This run uses the IHP SG13G2 PDK with a modified .lib file. The gates' delay, capacitance and power values were changed, so the results differ from those of the original IHP SG13G2. The other PDK files (.lef, .gds, wire RC) are unchanged.

`src/rtl/apb_master_if.sv`:
```
// apb_master_if: local command/response port plus APB requester signals for apb_master.
interface apb_master_if #(
  parameter int ADDR_W = 32,
  parameter int DATA_W = 32
);
  logic              cmd_valid;
  logic              cmd_ready;
  logic              cmd_write;
  logic [ADDR_W-1:0] cmd_addr;
  logic [DATA_W-1:0] cmd_wdata;
  logic              rsp_valid;
  logic [DATA_W-1:0] rsp_rdata;
  logic              rsp_err;
  logic              psel;
  logic              penable;
  logic              pwrite;
  logic [ADDR_W-1:0] paddr;
  logic [DATA_W-1:0] pwdata;
  logic              pready;
  logic [DATA_W-1:0] prdata;
  logic              pslverr;
  modport master (
    input  cmd_valid, cmd_write, cmd_addr, cmd_wdata, pready, prdata, pslverr,
    output cmd_ready, rsp_valid, rsp_rdata, rsp_err, psel, penable, pwrite, paddr, pwdata
  );
  modport slave (
    output cmd_valid, cmd_write, cmd_addr, cmd_wdata, pready, prdata, pslverr,
    input  cmd_ready, rsp_valid, rsp_rdata, rsp_err, psel, penable, pwrite, paddr, pwdata
  );
endinterface

```
`src/rtl/apb_master.sv`:
```
// apb_master: single-beat command port to APB SETUP/ACCESS requester with registered response pulse.
// Optional ACCESS wait timeout enabled by defining APB_MASTER_TIMEOUT_EN.
module apb_master #(
  parameter int ADDR_W  = 32,
  parameter int DATA_W  = 32,
  parameter int TIMEOUT = 16
) (
  input logic        pclk,
  input logic        presetn,
  apb_master_if.master bus
);
  localparam logic [1:0] S_IDLE   = 2'd0;
  localparam logic [1:0] S_SETUP  = 2'd1;
  localparam logic [1:0] S_ACCESS = 2'd2;
  logic [1:0]        r_state;
  logic              r_psel;
  logic              r_penable;
  logic              r_pwrite;
  logic [ADDR_W-1:0] r_paddr;
  logic [DATA_W-1:0] r_pwdata;
  logic              r_rsp_valid;
  logic [DATA_W-1:0] r_rsp_rdata;
  logic              r_rsp_err;
  logic              w_accept;
  logic              w_done;
  logic              w_tmo;
  assign bus.cmd_ready = (r_state == S_IDLE) && presetn;
  assign w_accept      = bus.cmd_valid && bus.cmd_ready;
  assign w_done        = (r_state == S_ACCESS) && bus.pready;
`ifdef APB_MASTER_TIMEOUT_EN
  logic [15:0] r_cnt;
  assign w_tmo = (r_state == S_ACCESS) && !bus.pready && (r_cnt == 16'(TIMEOUT));
  always_ff @(posedge pclk) begin
    if (!presetn) r_cnt <= '0;
    else if (r_state == S_SETUP) r_cnt <= '0;
    else if (r_state == S_ACCESS && !bus.pready) r_cnt <= r_cnt + 16'd1;
  end
`else
  logic [15:0] w_unused_timeout;
  assign w_unused_timeout = 16'(TIMEOUT);
  assign w_tmo = 1'b0;
`endif
  always_ff @(posedge pclk) begin
    if (!presetn) begin
      r_state     <= S_IDLE;
      r_psel      <= 1'b0;
      r_penable   <= 1'b0;
      r_pwrite    <= 1'b0;
      r_paddr     <= '0;
      r_pwdata    <= '0;
      r_rsp_valid <= 1'b0;
      r_rsp_rdata <= '0;
      r_rsp_err   <= 1'b0;
    end else begin
      r_rsp_valid <= 1'b0;
      if (w_accept) begin
        r_state  <= S_SETUP;
        r_psel   <= 1'b1;
        r_paddr  <= bus.cmd_addr;
        r_pwrite <= bus.cmd_write;
        r_pwdata <= bus.cmd_write ? bus.cmd_wdata : '0;
      end else if (r_state == S_SETUP) begin
        r_state   <= S_ACCESS;
        r_penable <= 1'b1;
      end else if (w_done || w_tmo) begin
        r_state     <= S_IDLE;
        r_psel      <= 1'b0;
        r_penable   <= 1'b0;
        r_rsp_valid <= 1'b1;
        r_rsp_err   <= w_done ? bus.pslverr : 1'b1;
        // read data only returned for a clean read completion
        r_rsp_rdata <= (w_done && !r_pwrite && !bus.pslverr) ? bus.prdata : '0;
      end
    end
  end
  assign bus.psel      = r_psel;
  assign bus.penable   = r_penable;
  assign bus.pwrite    = r_pwrite;
  assign bus.paddr     = r_paddr;
  assign bus.pwdata    = r_pwdata;
  assign bus.rsp_valid = r_rsp_valid;
  assign bus.rsp_rdata = r_rsp_rdata;
  assign bus.rsp_err   = r_rsp_err;
endmodule

```
`src/flat_wrapper.sv`:
```
// flat-port wrapper written by rule: the top's interface ports become plain ports
module apb_master_flat 
#(
  parameter int ADDR_W  = 32,
  parameter int DATA_W  = 32,
  parameter int TIMEOUT = 16
)
  (pclk, presetn, bus_cmd_valid, bus_cmd_write, bus_cmd_addr, bus_cmd_wdata, bus_pready, bus_prdata, bus_pslverr, bus_cmd_ready, bus_rsp_valid, bus_rsp_rdata, bus_rsp_err, bus_psel, bus_penable, bus_pwrite, bus_paddr, bus_pwdata);
  apb_master_if #(.ADDR_W(ADDR_W), .DATA_W(DATA_W)) bus_i ();
  input logic pclk;
  input logic presetn;
  input wire logic [$bits(bus_i.cmd_valid)-1:0] bus_cmd_valid;
  input wire logic [$bits(bus_i.cmd_write)-1:0] bus_cmd_write;
  input wire logic [$bits(bus_i.cmd_addr)-1:0] bus_cmd_addr;
  input wire logic [$bits(bus_i.cmd_wdata)-1:0] bus_cmd_wdata;
  input wire logic [$bits(bus_i.pready)-1:0] bus_pready;
  input wire logic [$bits(bus_i.prdata)-1:0] bus_prdata;
  input wire logic [$bits(bus_i.pslverr)-1:0] bus_pslverr;
  output wire logic [$bits(bus_i.cmd_ready)-1:0] bus_cmd_ready;
  output wire logic [$bits(bus_i.rsp_valid)-1:0] bus_rsp_valid;
  output wire logic [$bits(bus_i.rsp_rdata)-1:0] bus_rsp_rdata;
  output wire logic [$bits(bus_i.rsp_err)-1:0] bus_rsp_err;
  output wire logic [$bits(bus_i.psel)-1:0] bus_psel;
  output wire logic [$bits(bus_i.penable)-1:0] bus_penable;
  output wire logic [$bits(bus_i.pwrite)-1:0] bus_pwrite;
  output wire logic [$bits(bus_i.paddr)-1:0] bus_paddr;
  output wire logic [$bits(bus_i.pwdata)-1:0] bus_pwdata;
  assign bus_i.cmd_valid = bus_cmd_valid;
  assign bus_i.cmd_write = bus_cmd_write;
  assign bus_i.cmd_addr = bus_cmd_addr;
  assign bus_i.cmd_wdata = bus_cmd_wdata;
  assign bus_i.pready = bus_pready;
  assign bus_i.prdata = bus_prdata;
  assign bus_i.pslverr = bus_pslverr;
  assign bus_cmd_ready = bus_i.cmd_ready;
  assign bus_rsp_valid = bus_i.rsp_valid;
  assign bus_rsp_rdata = bus_i.rsp_rdata;
  assign bus_rsp_err = bus_i.rsp_err;
  assign bus_psel = bus_i.psel;
  assign bus_penable = bus_i.penable;
  assign bus_pwrite = bus_i.pwrite;
  assign bus_paddr = bus_i.paddr;
  assign bus_pwdata = bus_i.pwdata;
  apb_master #(.ADDR_W(ADDR_W), .DATA_W(DATA_W), .TIMEOUT(TIMEOUT)) u_core (.pclk(pclk), .presetn(presetn), .bus(bus_i));
endmodule
```
`config.mk`:
```
export PLATFORM = ihp-sg13g2
export DESIGN_NAME = apb_master_flat
export DESIGN_NICKNAME = d
export VERILOG_FILES = /design/src/rtl/apb_master_if.sv /design/src/rtl/apb_master.sv /design/src/flat_wrapper.sv
export SDC_FILE = /design/constraint.sdc
export NUM_CORES = 1
export LEC_CHECK = 0
export BUFFER_PORTS_ARGS = -buffer_cell sg13g2_buf_4
export CAP_MARGIN = 0
export CORE_MARGIN = 20
export CORE_UTILIZATION = 53
export DETAILED_ROUTE_END_ITERATION = 12
export LIB_FILES = /design/modified/sg13g2_stdcell_typ_1p20V_25C.lib
export MAX_ROUTING_LAYER = Metal4
export PLACE_DENSITY = 0.9
export SYNTH_ARGS = -nofsm -noshare
export SYNTH_HDL_FRONTEND = slang
export SYNTH_SLANG_ARGS = --single-unit
```
`constraint.sdc`:
```
create_clock -name pclk -period 2.5 [get_ports pclk]
set_input_delay 0.375 -clock pclk [delete_from_list [all_inputs] [get_ports pclk]]
set_output_delay 0.375 -clock pclk [all_outputs]
set_load 0.01 [all_outputs]
```
`ihp-sg13g2_excerpts/config.mk`:
```
# Excerpt of ihp-sg13g2/config.mk
# The design's config.mk overrides what is set with ?=.
export DONT_USE_CELLS += \
sg13g2_lgcp_1 \
sg13g2_sighold \
sg13g2_slgcp_1 \
sg13g2_dfrbp_2
export IO_PLACER_V ?= Metal2
export IO_PLACER_H ?= Metal3
export MIN_ROUTING_LAYER    ?= Metal2
export MAX_ROUTING_LAYER    ?= Metal5
```
`ihp-sg13g2_excerpts/tech.lef`:
```
# Excerpt of ihp-sg13g2/lef/sg13g2_tech.lef
LAYER Metal2
  TYPE ROUTING ;
  DIRECTION VERTICAL ;
  PITCH 0.48 ;
  WIDTH 0.20 ;
END Metal2
LAYER Metal3
  TYPE ROUTING ;
  DIRECTION HORIZONTAL ;
  PITCH 0.42 ;
  WIDTH 0.20 ;
END Metal3
LAYER Metal4
  TYPE ROUTING ;
  DIRECTION VERTICAL ;
  PITCH 0.48 ;
  WIDTH 0.20 ;
END Metal4
LAYER Metal5
  TYPE ROUTING ;
  DIRECTION HORIZONTAL ;
  PITCH 0.42 ;
  WIDTH 0.20 ;
END Metal5
# Excerpt of ihp-sg13g2/lef/sg13g2_stdcell.lef
SITE CoreSite
  CLASS CORE ;
  SIZE 0.48 BY 3.78 ;
END CoreSite
```
`ihp-sg13g2_excerpts/setRC.tcl`:
```
# Excerpt of ihp-sg13g2/setRC.tcl
# Resistance in kohm and capacitance in pF, per um of wire. Final timing uses extracted values instead.
set_layer_rc -layer Metal2 -resistance 2.53519E-03 -capacitance 1.69121E-04
set_layer_rc -layer Metal3 -resistance 1.54329E-03 -capacitance 1.82832E-04
set_layer_rc -layer Metal4 -resistance 6.31424E-04 -capacitance 1.66454E-04
set_layer_rc -layer Metal5 -resistance 6.84051E-04 -capacitance 8.57431E-05
set_wire_rc -signal -resistance 2.07259E-03 -capacitance 1.73072E-04
set_wire_rc -clock -resistance 2.48603E-03 -capacitance 1.44812E-04
```
`ihp-sg13g2_excerpts/modified/cells.lib`:
```
/* Modified .lib (not the original IHP SG13G2 values) */
/* An excerpt, not the whole library; the values are the modified ones that the flow read. It holds,
   for a selection of cell families, the type with the most total area after synthesis of run 1. It
   also covers part of the worst setup path after synthesis of run 1. Delay tables are given for
   some arcs of that path, cut to the rows and columns near its slews and loads. Where several
   tables fit an arc's edges, the slowest sets its delay; tables that set no delay on this path are
   left out. The other tables are samples, cut to their first index points. Everything else is left
   out. */
/* /design/modified/sg13g2_stdcell_typ_1p20V_25C.lib (modified) */
library (sg13g2_stdcell_typ_1p20V_25C) {
  delay_model : table_lookup;
  capacitive_load_unit (1,pf);
  leakage_power_unit : "1pW";
  time_unit : "1ns";
  voltage_unit : "1V";
  nom_voltage : 1.2;
  power_lut_template (POWER_7x7ds1) {
    variable_1 : input_transition_time;
    variable_2 : total_output_net_capacitance;
  }
  lu_table_template (TIMING_DELAY_7x7ds1) {
    variable_1 : input_net_transition;
    variable_2 : total_output_net_capacitance;
  }
  power_lut_template (passive_POWER_7x1ds1) {
    variable_1 : input_transition_time;
  }
  cell (sg13g2_a21o_1) {
    area : 12.7008;
    cell_leakage_power : 148.798;
    pin (X) {
      direction : "output";
      function : "((A1*A2)+B1)";
      max_capacitance : 0.3;
      timing () {
        related_pin : "B1";
        timing_sense : positive_unate;
        timing_type : combinational;
        when : "(A1 * !A2)";
        cell_rise (TIMING_DELAY_7x7ds1) {
          index_1 ("0.0186, 0.0966");
          index_2 ("0.001, 0.0234, 0.039");
          values ( \
            "0.060828, 0.137059, 0.186822", \
            "0.0999909, 0.178017, 0.227935" \
          );
        }
      }
    }
    pin (A1) {
      direction : "input";
      capacitance : 0.00271758;
    }
    pin (A2) {
      direction : "input";
      capacitance : 0.00280734;
    }
    pin (B1) {
      direction : "input";
      capacitance : 0.00263163;
    }
  }
  cell (sg13g2_and4_1) {
    area : 14.5152;
    cell_leakage_power : 199.001;
    pin (X) {
      direction : "output";
      function : "(A*B*C*D)";
      max_capacitance : 0.3;
      timing () {
        related_pin : "D";
        timing_sense : positive_unate;
        timing_type : combinational;
        cell_rise (TIMING_DELAY_7x7ds1) {
          index_1 ("0.0186, 0.0966");
          index_2 ("0.001, 0.0234");
          values ( \
            "0.17319, 0.275919", \
            "0.207848, 0.311052" \
          );
        }
      }
    }
    pin (A) {
      direction : "input";
      capacitance : 0.00220389;
    }
    pin (B) {
      direction : "input";
      capacitance : 0.00232108;
    }
    pin (C) {
      direction : "input";
      capacitance : 0.00231681;
    }
    pin (D) {
      direction : "input";
      capacitance : 0.00232421;
    }
  }
  cell (sg13g2_buf_1) {
    area : 7.2576;
    cell_leakage_power : 153.341;
    pin (X) {
      direction : "output";
      function : "A";
      max_capacitance : 0.3;
    }
    pin (A) {
      direction : "input";
      capacitance : 0.00196915;
    }
  }
  cell (sg13g2_buf_2) {
    area : 9.072;
    pin (X) {
      direction : "output";
      function : "A";
      max_capacitance : 0.6;
      timing () {
        related_pin : "A";
        timing_sense : positive_unate;
        timing_type : combinational;
        cell_rise (TIMING_DELAY_7x7ds1) {
          index_1 ("0.0186, 0.0966, 0.174");
          index_2 ("0.001, 0.0468, 0.078");
          values ( \
            "0.0482187, 0.108534, 0.146172", \
            "0.0804172, 0.141662, 0.179258", \
            "0.10125, 0.163769, 0.201423" \
          );
        }
      }
    }
    pin (A) {
      direction : "input";
      capacitance : 0.00227876;
    }
  }
  cell (sg13g2_buf_8) {
    area : 23.5872;
    pin (X) {
      direction : "output";
      function : "A";
      max_capacitance : 2.4;
      timing () {
        related_pin : "A";
        timing_sense : positive_unate;
        timing_type : combinational;
        cell_rise (TIMING_DELAY_7x7ds1) {
          index_1 ("0.0186, 0.0966, 0.174");
          index_2 ("0.001, 0.1872");
          values ( \
            "0.0480485, 0.110691", \
            "0.0805635, 0.144218", \
            "0.101717, 0.16706" \
          );
        }
      }
    }
    pin (A) {
      direction : "input";
      capacitance : 0.00745223;
    }
  }
  cell (sg13g2_dfrbpq_1) {
    area : 48.9888;
    cell_leakage_power : 740.248;
    pin (Q) {
      direction : "output";
      function : "IQ";
      max_capacitance : 0.3;
      timing () {
        related_pin : "CLK";
        timing_sense : non_unate;
        timing_type : rising_edge;
        cell_rise (TIMING_DELAY_7x7ds1) {
          index_1 ("0.0186, 0.0966");
          index_2 ("0.001, 0.0234, 0.039");
          values ( \
            "0.212584, 0.301316, 0.360226", \
            "0.263681, 0.353195, 0.412262" \
          );
        }
      }
    }
    pin (CLK) {
      direction : "input";
      capacitance : 0.00243732;
      internal_power () {
        rise_power (passive_POWER_7x1ds1) {
          index_1 ("0.0186, 0.0966");
          values ( \
            "0.0107154, 0.0103407" \
          );
        }
      }
    }
    pin (D) {
      direction : "input";
      capacitance : 0.00124927;
    }
    pin (RESET_B) {
      direction : "input";
      capacitance : 0.00447626;
    }
    ff (IQ,IQN) {
      clear : "RESET_B'";
      clocked_on : "CLK";
      next_state : "D";
    }
  }
  cell (sg13g2_inv_1) {
    area : 5.4432;
    cell_leakage_power : 71.1936;
    pin (Y) {
      direction : "output";
      function : "!(A)";
      max_capacitance : 0.3;
      timing () {
        related_pin : "A";
        timing_sense : negative_unate;
        timing_type : combinational;
        cell_rise (TIMING_DELAY_7x7ds1) {
          index_1 ("0.0186, 0.0966, 0.174");
          index_2 ("0.001, 0.0234, 0.039");
          values ( \
            "0.0252946, 0.104423, 0.157609", \
            "0.0489951, 0.156676, 0.211981", \
            "0.0608349, 0.198067, 0.259822" \
          );
        }
      }
    }
    pin (A) {
      direction : "input";
      capacitance : 0.00312552;
    }
  }
  cell (sg13g2_nand3_1) {
    area : 9.072;
    cell_leakage_power : 87.1848;
    pin (Y) {
      direction : "output";
      function : "!(A*B*C)";
      max_capacitance : 0.3;
      timing () {
        related_pin : "A";
        timing_sense : negative_unate;
        timing_type : combinational;
        cell_rise (TIMING_DELAY_7x7ds1) {
          index_1 ("0.0186, 0.0966");
          index_2 ("0.001, 0.0234, 0.039");
          values ( \
            "0.0374032, 0.130505, 0.193634", \
            "0.0719695, 0.193257, 0.258416" \
          );
        }
      }
      internal_power () {
        related_pin : "C";
        rise_power (POWER_7x7ds1) {
          index_1 ("0.0186, 0.0966, 0.174");
          index_2 ("0.001, 0.0234");
          values ( \
            "0.00204897, 0.00205935", \
            "0.001864, 0.0019664", \
            "0.00191617, 0.00191726" \
          );
        }
      }
    }
    pin (A) {
      direction : "input";
      capacitance : 0.00230382;
    }
    pin (B) {
      direction : "input";
      capacitance : 0.00240759;
    }
    pin (C) {
      direction : "input";
      capacitance : 0.00238334;
    }
  }
  cell (sg13g2_nor2_1) {
    area : 7.2576;
    cell_leakage_power : 139.311;
    pin (Y) {
      direction : "output";
      function : "!(A+B)";
      max_capacitance : 0.3;
    }
    pin (A) {
      direction : "input";
      capacitance : 0.00288865;
    }
    pin (B) {
      direction : "input";
      capacitance : 0.00277311;
    }
  }
  cell (sg13g2_nor2b_2) {
    area : 12.7008;
    pin (Y) {
      direction : "output";
      function : "!(A+!B_N)";
      max_capacitance : 0.6;
      timing () {
        related_pin : "B_N";
        timing_sense : positive_unate;
        timing_type : combinational;
        cell_rise (TIMING_DELAY_7x7ds1) {
          index_1 ("0.0186, 0.0966");
          index_2 ("0.001, 0.0468");
          values ( \
            "0.0981966, 0.267478", \
            "0.14573, 0.315159" \
          );
        }
      }
    }
    pin (A) {
      direction : "input";
      capacitance : 0.00538807;
    }
    pin (B_N) {
      direction : "input";
      capacitance : 0.00254645;
    }
  }
  cell (sg13g2_o21ai_1) {
    area : 9.072;
    cell_leakage_power : 174.763;
    pin (Y) {
      direction : "output";
      function : "!((A1+A2)*B1)";
      max_capacitance : 0.3;
      timing () {
        related_pin : "A1";
        timing_sense : negative_unate;
        timing_type : combinational;
        cell_rise (TIMING_DELAY_7x7ds1) {
          index_1 ("0.0186, 0.0966, 0.174");
          index_2 ("0.001, 0.0234, 0.039");
          values ( \
            "0.0835519, 0.279534, 0.41373", \
            "0.119185, 0.32004, 0.45459", \
            "0.142355, 0.354706, 0.489749" \
          );
        }
      }
      internal_power () {
        related_pin : "B1";
        rise_power (POWER_7x7ds1) {
          index_1 ("0.0186, 0.0966, 0.174");
          index_2 ("0.001, 0.0234, 0.039");
          values ( \
            "0.00220946, 0.00287948, 0.00286953", \
            "0.00200937, 0.00257155, 0.00262239", \
            "0.00220282, 0.00238282, 0.00256072" \
          );
        }
      }
    }
    pin (A1) {
      direction : "input";
      capacitance : 0.0034727;
    }
    pin (A2) {
      direction : "input";
      capacitance : 0.00344082;
    }
    pin (B1) {
      direction : "input";
      capacitance : 0.00330592;
    }
  }
  cell (sg13g2_tiehi) {
    area : 7.2576;
    cell_leakage_power : 58.6468;
    pin (L_HI) {
      direction : "output";
      function : "1";
    }
  }
}
```
# results with the modified .lib
# Word-level counts from Yosys, hierarchy flattened
# Index checks and enable logic that the tools add are counted.
totals:
  regBits: 103
  output_inout_bits: 102
op_classes:
  eq_ne: 3
  mux: 10
  bitwise: 3
  n_reduce_logical: 16
op_table:
  columns: ["op", "n"]
  rows:
  - ["2-to-1 mux 32 bit", 2]
  - ["2-to-1 mux 1 bit", 6]
  - ["logical AND 1 bit", 5]
  - ["2-to-1 mux 2 bit", 2]
  - ["AND reduction 2 bit", 2]
  - ["nonzero test 2 bit", 2]
  - ["inverter 1 bit", 3]
  - ["AND reduction 3 bit", 1]
  - ["nonzero test 3 bit", 1]
  - ["OR reduction 3 bit", 1]
  - ["equality test 2 x 1 -> 1 bit (second input constant)", 1]
  - ["equality test 2 bit (second input constant)", 1]
  - ["logical NOT 1 bit", 2]
  - ["logical NOT 2 bit", 1]
  - ["inequality test 2 x 1 -> 1 bit (second input constant)", 1]
  - ["OR reduction 2 bit", 1]

# Longest topological paths before layout
# Gate-level depths: netlist of run 1.
logic_depth:
  word_depth: 5
  mapped_depth: 6
  depth_no_buf: 3

# Least setup slack after synthesis of run 1
# OpenSTA, ideal clock, no wires.
synth_timing:
  kind: "input -> register"
  start: "input port presetn"
  end: "register u_core.r_pwdata[22] (netlist: u_core.bus.pwdata[22])"
  setup_time_ps: 160
  arrival_ps: 996
  required_time_ps: 2340
  setup_slack_ps: 1344
  path_stages: 6
  path_buffers: 3
  path_cell_list: "buf_8 nor2b_2 buf_2 buf_8 and4_1 a21o_1"
synth_via:
  elab_chain_len: 2
synth_lines:
  columns: ["element", "line_no", "source"]
  rows:
  - ["from (decl)", "flat_wrapper.sv:11", "input logic presetn;"]
  - ["logical AND 1 bit", "apb_master.sv:27", "assign bus.cmd_ready = (r_state == S_IDLE) && presetn;"]
  - ["logical AND 1 bit", "apb_master.sv:28", "assign w_accept = bus.cmd_valid && bus.cmd_ready;"]
  - ["to (signal assigned)", "apb_master.sv:61", "r_pwdata <= bus.cmd_write ? bus.cmd_wdata : '0;"]
  - ["to (decl)", "apb_master.sv:20", "logic [DATA_W-1:0] r_pwdata;"]
# Several ways; a longest one is shown, not always the timed one.
# A chain may end at the register's enable or synchronous reset.

# Final worst setup path of run 1
layout_timing:
  start: "register u_core.r_state[0]"
  end: "register u_core.r_rsp_rdata[17] (netlist: u_core.bus.rsp_rdata[17])"
layout_via:
  elab_chain_len: 5
layout_lines:
  columns: ["element", "line_no", "source"]
  rows:
  - ["from (decl)", "apb_master.sv:15", "logic [1:0] r_state;"]
  - ["from (signal assigned)", "apb_master.sv:45", "r_state <= S_IDLE;"]
  - ["from (signal assigned)", "apb_master.sv:57", "r_state <= S_SETUP;"]
  - ["from (signal assigned)", "apb_master.sv:63", "r_state <= S_ACCESS;"]
  - ["equality test 2 bit or logical NOT 2 bit (tied branches)", "apb_master.sv:29, apb_master.sv:27", null]
  - ["logical AND 1 bit, on equally long branches", "apb_master.sv:29, apb_master.sv:27", null]
  - ["logical AND 1 bit, on equally long branches", "apb_master.sv:72, apb_master.sv:28", null]
  - ["logical AND 1 bit or inverter 1 bit (tied branches)", null, null]
  - ["2-to-1 mux 32 bit or AND reduction 3 bit (tied branches)", null, null]
  - ["to (signal assigned)", "apb_master.sv:72", "r_rsp_rdata <= (w_done && !r_pwrite && !bus.pslverr) ? bus.prdata : '0;"]
  - ["to (decl)", "apb_master.sv:22", "logic [DATA_W-1:0] r_rsp_rdata;"]
# Several ways; a longest one is shown, not always the timed one.

# The excerpt's cells in the synthesized netlist of run 1
synth_cells_by_type:
  columns: ["cell_type", "n", "total_area_um2"]
  rows:
  - ["dfrbpq_1", 103, 5045.8]
  - ["nand3_1", 97, 880.0]
  - ["o21ai_1", 66, 598.8]
  - ["and4_1", 32, 464.5]
  - ["a21o_1", 33, 419.1]
  - ["buf_1", 31, 225.0]
  - ["buf_2", 15, 136.1]
  - ["buf_8", 2, 47.2]
  - ["nor2_1", 4, 29.0]
  - ["nor2b_2", 1, 12.7]
  - ["inv_1", 2, 10.9]
  - ["tiehi", 1, 7.3]
  - ["other types (9)", 46, 362.8]
  - ["total", 433, 8239.2]

# Slew, load and delay along the worst setup path after synthesis of run 1
# OpenSTA, ideal clock, no wires.
synth_launch:
  kind: "input -> register"
  input_arrival_ns: 0.3750
synth_path_arcs:
  columns: ["cell_type", "pins", "edges", "input_transition_ns", "load_pF", "arc_delay_ns", "t_out_ns"]
  rows:
  - ["buf_8", "A to X", "rise to rise", 0.0000, 0.0217, 0.0472, 0.4222]
  - ["nor2b_2", "B_N to Y", "rise to rise", 0.0202, 0.0090, 0.1289, 0.5511]
  - ["buf_2", "A to X", "rise to rise", 0.0826, 0.0289, 0.1119, 0.6630]
  - ["buf_8", "A to X", "rise to rise", 0.0608, 0.0237, 0.0734, 0.7364]
  - ["and4_1", "D to X", "rise to rise", 0.0234, 0.0027, 0.1831, 0.9195]
  - ["a21o_1", "B1 to X", "rise to rise", 0.0475, 0.0012, 0.0762, 0.9957]
synth_capture:
  arrival_ns: 0.9957
  required_time_ns: 2.3398
  setup_slack_ns: 1.3442

# results with the modified .lib
==> impl_metrics.toml, run 1 <==
[pwr]
power_uw = 3840
ir_drop_mv = 6.49
power.density_mw_per_mm2 = 308
p_leak_uw = 0.345

[cts]
clk_pin_slew_ps = 30
numCtsBuffers = 17
clk_latency_ps = 270
cts_buffer_depth = 2
cts_root_buf = "buf_4"
postCtsSetupBuffers = 0
cts_tree = "built"
htree_levels = 4
hold_buffers = 0
cts_resized = 0
clock-sinks = 103

[sta]
max_freq_mhz = 665
hold_slack_ps = 308
min_period_ps = 1500
final-max-slew-violation-count = 0
setup_violations = 0
worstMarginPinSlew_ps = 379
finClkSkew_ps = 6.88
finalCritPeriodShare = 0.601
drv_fanout = 1
tns_ps = 0
hold_viol_final = 0
maxSlewHeadroom = 0.849
rsz0062_at_grt = "no"

[setup_path]
cp-end-kind = "register"
crit_path_start = "u_core.r_state[0]"
cp-start-kind = "register"
reg2regPathDepth = 6
crit_type = "register to register"
worstPathRequired_ps = 2590
worst-r2r-setup-slack_ps = 1000
path_max_fanout = 8
r2r_end = "u_core.bus.rsp_rdata[17]"
arrival_ps = 1590
reg2reg_from = "u_core.r_state[0]"

[cells_and_area]
mostFrequentLayoutCells = "204 x buf_4, 103 x dfrbpq_1, 103 x tiehi"
multi_input_area_mm2 = 0.00277
drive_gt1_frac = 0.295
nFillCells = 505
layout.nets = 874
syn2layout_area_growth_pct = 51.1
final_common_cell = "buf_4"
regArea_mm2 = 0.00505
diodes = 0
final_util = 0.828
fin_area_mm2 = 0.0124

[place]
port_buffers = 203
gp_congestion = 0.747
dp_hpwl_um = 17200
postPlaceCellArea_mm2 = 0.0120

[logic_synthesis]
synthCells = 433
ys_ff_latch = 103
syn_area_per_cell_um2 = 19.0
yosys_most_used_dff = "dfrbpq_1"
syn_area_mm2 = 0.00824
synth_warnings = 1
ys_seq_area_frac = 0.612
synthDistinctLibCells = 21

[floorplan]
core.rowCount = 32
taps = 0
dieArea_mm2 = 0.0271
core_area_mm2 = 0.0150
initial_utilization = 0.548
fp.dieH_um = 165
die_width_um = 165
io_pins = 204

[worst_hold_path]
min_path_type = "input port to register"
min_to = "u_core.bus.paddr[26]"
min-delay-start = "bus_cmd_addr[26]"
min_path_cells = 3

[status]
violations = "max-fanout violations"
run_status = "finished, violations left"

[global_routing]
use_metal4 = 0
metal3_usage = 0.157
grt_max_degree = 17
busiest_layer = "Metal2"
grt_pass1_wl_um = 30600
groute.usage.overall = 0.140
first_global_vias = 4448
antenna_found_initial = 0
gr-total-overflow = 0
gr-usage-metal2 = 0.259

[route]
wire_per_inst_um = 26.0
remaining_drc_errors = 0
firstDrtPassIters = 4
via_per_inst = 5.35
dr.first_iter.drc_count = 192
num_vias = 4168
wirelength_um = 20200
ant_nets = 0

[run]
drv_cap = 0
-- layout make-up --
class	count	share of cell area
flip-flops and latches	103	0.405
repair buffers	266	0.273
multi-input cells	279	0.222
tie cells	103	0.0600
clock buffers	26	0.0380
inverters	2	0.000875
-- worst max-delay path, cell delays in order (launching register included) --
cell	delay, ps
dfrbpq_1	300
nand3b_1	410
buf_1	160
buf_1	120
buf_1	140
nand3_1	120
o21ai_1	90
-- flip-flops by register name, indices dropped and copies added, names as in the netlist --
name                  count
u_core.r_state            2
u_core.bus.rsp_valid      1
u_core.bus.pwdata        32
u_core.bus.penable        1
u_core.bus.rsp_err        1
u_core.bus.pwrite         1
u_core.bus.rsp_rdata     32
u_core.bus.psel           1
u_core.bus.paddr         32
-- synthesized netlist by cell type (all sizes together) (2+ instances only) --
cell	instances	area (µm²)
a21oi	3	27.2
nor2	4	29.0
a21o	33	419
dfrbpq	103	5050
o21ai	66	599
and4	32	464
nand2	35	254
nor2b	3	30.8
inv	2	10.9
buf	48	408
nand3	97	880
-- layer usage --
metal | wire [µm] | up-vias
Metal5 | 0 | -
Metal2 | 10900 | 1860
Metal1 | - | 2217
Metal4 | 411 | 0
Metal3 | 8910 | 91
-- metrics by stage --
step / setup WS, ps / cells
floorplan: 1340 / 535
global placement: 918 / 753
detailed placement: 876 / 753
CTS: 991 / 779
global route: 888 / 779
finish: 996 / 779
-- cell families (layout without fill, tap and decap cells) --
| group | count (synthesis) | after routing | synth area share |
|---|---|---|---|
| AOI/OAI and AO/OA | 103 | 103 | 0.128 |
| buffers and inverters | 50 | 294 | 0.0509 |
| DFF | 103 | 103 | 0.612 |
| other | 1 | 103 | 0.000881 |
| and+or+nand+nor | 176 | 176 | 0.208 |
-- where the power goes --
part	internal, µW	total [µW]	switching (µW)
clock	778	1140	359
combinational	257	420	163
sequential	2250	2280	25.3
total	3290	3840	547
-- worst max-delay path by stage --
stage / endpoint / slack (ps)
global placement: u_core.bus.paddr[28] / 920
finish: u_core.bus.rsp_rdata[17] / 1000
CTS: u_core.bus.rsp_rdata[17] / 990
floorplan: u_core.bus.pwdata[22] / 1340
detailed placement: u_core.bus.paddr[30] / 880
global route: u_core.bus.rsp_rdata[29] / 890
No activity file was read; power rests on OpenSTA's default activity.
==> run 2: changes to the inputs <==
CORE_UTILIZATION = 49   (was 53)
PLACE_DENSITY = 0.84   (was 0.9)
clock period = 1.5 ns   (was 2.5 ns; I/O delays follow)
# results with the modified .lib
==> run 2 against run 1 <==
Net effect: the flow still finishes with violations (max-fanout violations); via count is 1.1% higher; first-iteration DRC count is 9.9% higher; fmax is 14% higher; sequential power is 67% higher; combinational power is 71% higher; core utilization is 4.8 points lower; register-to-register slack worse by 820 ps; clock skew is 1.7 ps lower; setup slack worse by 820 ps; critical endpoint is now u_core.bus.rsp_rdata[6].
==> impl_metrics.toml, run 2 (synthesis gave the netlist of run 1 again) <==
[route]
remaining_drc_errors = 0
num_vias = 4212
ant_nets = 0
via_per_inst = 5.32
wirelength_um = 21100
firstDrtPassIters = 4
wire_per_inst_um = 26.6
dr_wl_metal3_um = 9200
wl_metal2_um = 11400
dr.first_iter.drc_count = 211
dr_wl_metal4_um = 419

[global_routing]
antenna_found_initial = 0
first_global_vias = 4561
gr-total-overflow = 0
grt_pass1_wl_um = 32000
groute.usage.overall = 0.140
grt_max_degree = 17

[setup_path]
crit_end = "u_core.bus.rsp_rdata[6]"
r2r_end = "u_core.bus.rsp_rdata[6]"
cp_common_cell = "buf_1"
cp-end-kind = "register"
worst-r2r-setup-slack_ps = 180
worst_path_max_delay_cell = "dfrbpq_1"
crit_path_start = "u_core.bus.pwrite"
reg2regPathDepth = 5
arrival_ps = 1390
path_max_fanout = 7
worstPathRequired_ps = 1570
cp-start-kind = "register"
reg2reg_from = "u_core.bus.pwrite"
slowest_delay_ps = 270
cp_cell_sequence = "nor2_1 -> buf_1 -> buf_1 -> nand3_1 -> o21ai_1"
crit_type = "register to register"

[pwr]
ir_drop_mv = 8.37
pwr-share-clk = 0.297
power.density_mw_per_mm2 = 512
share_comb_of_total_power = 0.112
p_int_uw = 5490
p_leak_uw = 0.398
seq_power_share = 0.591
swShare = 0.145
p_sw_uw = 933

[floorplan]
core_area_mm2 = 0.0161
dieArea_mm2 = 0.0288
fp.dieH_um = 170
taps = 0
core.rowCount = 33
initial_utilization = 0.512
io_pins = 204
die_width_um = 170

[sta]
drv_fanout = 1
finClkSkew_ps = 5.21
min_period_ps = 1320
hold_slack_ps = 150
final-max-slew-violation-count = 0
finalCritPeriodShare = 0.880
setup_slack_ps = 180
rsz0062_at_grt = "no"
hold_viol_final = 0
setup_violations = 0
worstMarginPinSlew_ps = 276
max_freq_mhz = 757
tns_ps = 0
maxSlewHeadroom = 0.890

[cts]
htree_levels = 4
cts_tree = "built"
cts_buffer_depth = 2
hold_buffers = 0
clk_pin_slew_ps = 30
clock-sinks = 103
clk_latency_ps = 270
numCtsBuffers = 17
cts_root_buf = "buf_4"

[cells_and_area]
mostFrequentLayoutCells = "204 x buf_4, 103 x dfrbpq_1, 103 x tiehi"
syn2layout_area_growth_pct = 52.4
final_common_cell = "buf_4"
drive_gt1_frac = 0.297
diodes = 0
nFillCells = 636
fin_area_mm2 = 0.0126
layout.nets = 887
instances_no_fill = 792

[place]
pre_cts_ws_ps = 97.6
port_buffers = 203
dp_hpwl_um = 17800
gp_congestion = 0.755
dp_cells = 764
postPlaceCellArea_mm2 = 0.0121

[status]
run_status = "finished, violations left"
violations = "max-fanout violations"

[run]
drv_cap = 0

[worst_hold_path]
min_path_type = "input port to register"
## run 2: cell count changes in the layout (fill, tap and decap cells not counted), sizes merged
cell  delta
buf     +13
## run 2: what timing repair did
action	CTS	global route
setup buffers	0	2
endpoints found under the setup margin	0	1
gates resized for setup	0	1
## run 2: layout make-up
| type | count | area, µm² | share of cell area |
|---|---|---|---|
| clock buffer | 26 | 474 | 0.0377 |
| inverter | 2 | 10.9 | 0.000867 |
| multi-input combinational | 279 | 2770 | 0.221 |
| sequential | 103 | 5050 | 0.402 |
| tie | 103 | 748 | 0.0595 |
| timing repair buffer | 279 | 3510 | 0.279 |
## run 2: metrics by stage
stage | total power (µW) | util
3_3_place_gp | 4520 | 0.749
2_1_floorplan | 4070 | -
3_5_place_dp | 4540 | 0.749
4_1_cts | 6450 | 0.778
5_1_grt | 6620 | 0.779
6_report | 6430 | 0.779
## run 2: power groups by stage
stage	Clock [µW]	Sequential, µW	Combinational [µW]
floorplan	0	3840	229
global placement	0	3830	695
detailed placement	0	3830	710
CTS	1940	3800	713
global route	2040	3800	773
finish	1910	3800	718
## run 2: per-layer routing
layer / track usage / share of wire / vias up
Metal1: - / - / 2246
Metal2: 0.254 / 0.54 / 1919
Metal3: 0.156 / 0.44 / 47
Metal4: 0.00320 / 0.020 / 0
Metal5: - / 0 / -
## run 2: how the worst min path moves through the flow
stage,start,end,slack [ps],cells after the start
after floorplan,bus_cmd_addr[0],u_core.bus.paddr[0],360,2
after global placement,u_core.bus.rsp_rdata[30],u_core.bus.rsp_rdata[30],390,2
after detailed placement,u_core.bus.rsp_rdata[15],u_core.bus.rsp_rdata[15],390,2
after CTS,bus_cmd_addr[10],u_core.bus.paddr[10],140,3
after global routing,bus_cmd_addr[10],u_core.bus.paddr[10],130,3
final,bus_cmd_addr[10],u_core.bus.paddr[10],150,3
## run 2: critical path: cells and delay by family, from the launching register on
family	cells	cell delay, ps
DFF	1	270
AOI/OAI and AO/OA	1	150
and+or+nand+nor	2	430
buffers and inverters	2	280
==> run 3: changes to the inputs <==
CELL_PAD_IN_SITES_DETAIL_PLACEMENT = 2   (was unset)
CELL_PAD_IN_SITES_GLOBAL_PLACEMENT = 2   (was unset)
CORE_UTILIZATION = 31   (was 49)
CTS_CLUSTER_DIAMETER = 80   (was unset)
PLACE_DENSITY = 0.83   (was 0.84)
# results with the modified .lib
==> run 3 against run 2 <==
Net effect: the flow still finishes with violations (max-fanout violations); sequential power is essentially flat; first-iteration DRC count fell by 41%; clock skew hardly changed; hold slack improved by 39 ps; critical path depth is 1 lower; sequential cell count did not move; combinational power rose by 2%; core utilization shrank 28 points; largest power group unchanged.
==> impl_metrics.toml, run 3 (synthesis gave the netlist of run 1 again) <==
[floorplan]
core_area_mm2 = 0.0258
dieArea_mm2 = 0.0412
die_width_um = 203
fp.dieH_um = 203
taps = 0
initial_utilization = 0.319
io_pins = 204
core.rowCount = 42

[setup_path]
worstPathRequired_ps = 1550
cp-end-kind = "register"
cp-start-kind = "register"
crit_type = "register to register"
arrival_ps = 1360
path_max_fanout = 8

[route]
via_per_inst = 5.23
ant_nets = 0
remaining_drc_errors = 0
num_vias = 4172
dr_wl_metal4_um = 94
dr.first_iter.drc_count = 125
wirelength_um = 24700
firstDrtPassIters = 4
dr_wl_metal3_um = 10400
wire_per_inst_um = 31.0
wl_metal2_um = 14200

[global_routing]
grt_max_degree = 17
groute.usage.overall = 0.112
antenna_found_initial = 0
grt_pass1_wl_um = 37400
first_global_vias = 4825
gr-total-overflow = 0

[pwr]
p_leak_uw = 0.965
power_uw = 7700
power.density_mw_per_mm2 = 595
ir_drop_mv = 6.46

[cells_and_area]
instances_no_fill = 797
diodes = 0
mostFrequentLayoutCells = "203 x buf_4, 103 x dfrbpq_1, 103 x tiehi"
syn2layout_area_growth_pct = 57.0
drive_gt1_frac = 0.290
final_common_cell = "buf_4"
layout.nets = 892

[place]
pre_cts_ws_ps = 96.7
gp_congestion = 0.718
port_buffers = 203
dp_hpwl_um = 20600
dp_cells = 771

[sta]
finClkSkew_ps = 5.06
rsz0062_at_grt = "no"
setup_slack_ps = 197
tns_ps = 0
drv_fanout = 1
max_freq_mhz = 767
finalCritPeriodShare = 0.869
worstMarginPinSlew_ps = 277
min_period_ps = 1300
maxSlewHeadroom = 0.890
setup_violations = 0
final-max-slew-violation-count = 0
hold_viol_final = 0

[status]
violations = "max-fanout violations"
run_status = "finished, violations left"

[worst_hold_path]
min_path_type = "input port to register"

[run]
drv_cap = 0

[cts]
clk_latency_ps = 240
htree_levels = 4
hold_buffers = 0
cts_buffer_depth = 2
clock-sinks = 103
numCtsBuffers = 17
cts_resized = 0
cts_root_buf = "buf_8"
clk_pin_slew_ps = 20
cts_tree = "built"
postCtsSetupBuffers = 0
run 3: cell types whose count changed in the layout (fill, tap and decap cells not counted), sizes merged:
cell | before | now
buf | 305 | 310
run 3: path summary, 6_finish.rpt:
path	from	to	slack, ps	depth (start not counted)
max	u_core.r_state[1]	u_core.bus.paddr[25]	200	4
min	bus_cmd_addr[1]	u_core.bus.paddr[1]	190	3
max reg2reg	u_core.r_state[1]	u_core.bus.paddr[25]	200	4
min reg2reg	u_core.bus.pwdata[4]	u_core.bus.pwdata[4]	400	1
run 3: cell type report:
type | count | area (µm²)
Inverter | 2 | 10.9
Sequential cell | 103 | 5050
Timing Repair Buffer | 284 | 3540
Tie cell | 103 | 748
Clock buffer | 26 | 831
Fill cell | 1616 | 12900
Multi-Input combinational cell | 279 | 2770
run 3: layer usage:
metal   GRT usage  up-vias  share of wire
Metal1          -     2253              -
Metal2      0.212     1901           0.58
Metal3      0.122       18           0.42
Metal4          0        0         0.0038
Metal5          -        -              0
run 3: metrics by stage:
stage	utilization	hold slack, ps	area, µm²
2_1_floorplan	-	365	8980
3_3_place_gp	0.469	386	12100
3_5_place_dp	0.469	397	12100
4_1_cts	0.501	160	12900
5_1_grt	0.501	165	12900
6_report	0.501	189	12900
run 3: power by group:
group          internal [µW]  switching, µW
registers               3760           44.4
logic                    440            294
clock network           2410            744
total                   6610           1080
run 3: worst max-delay path, cell delays in order, from the launching register on:
cell and delay (ps):
dfrbpq_1 240, nor2b_1 250, and2_1 300, buf_1 200, o21ai_1 130
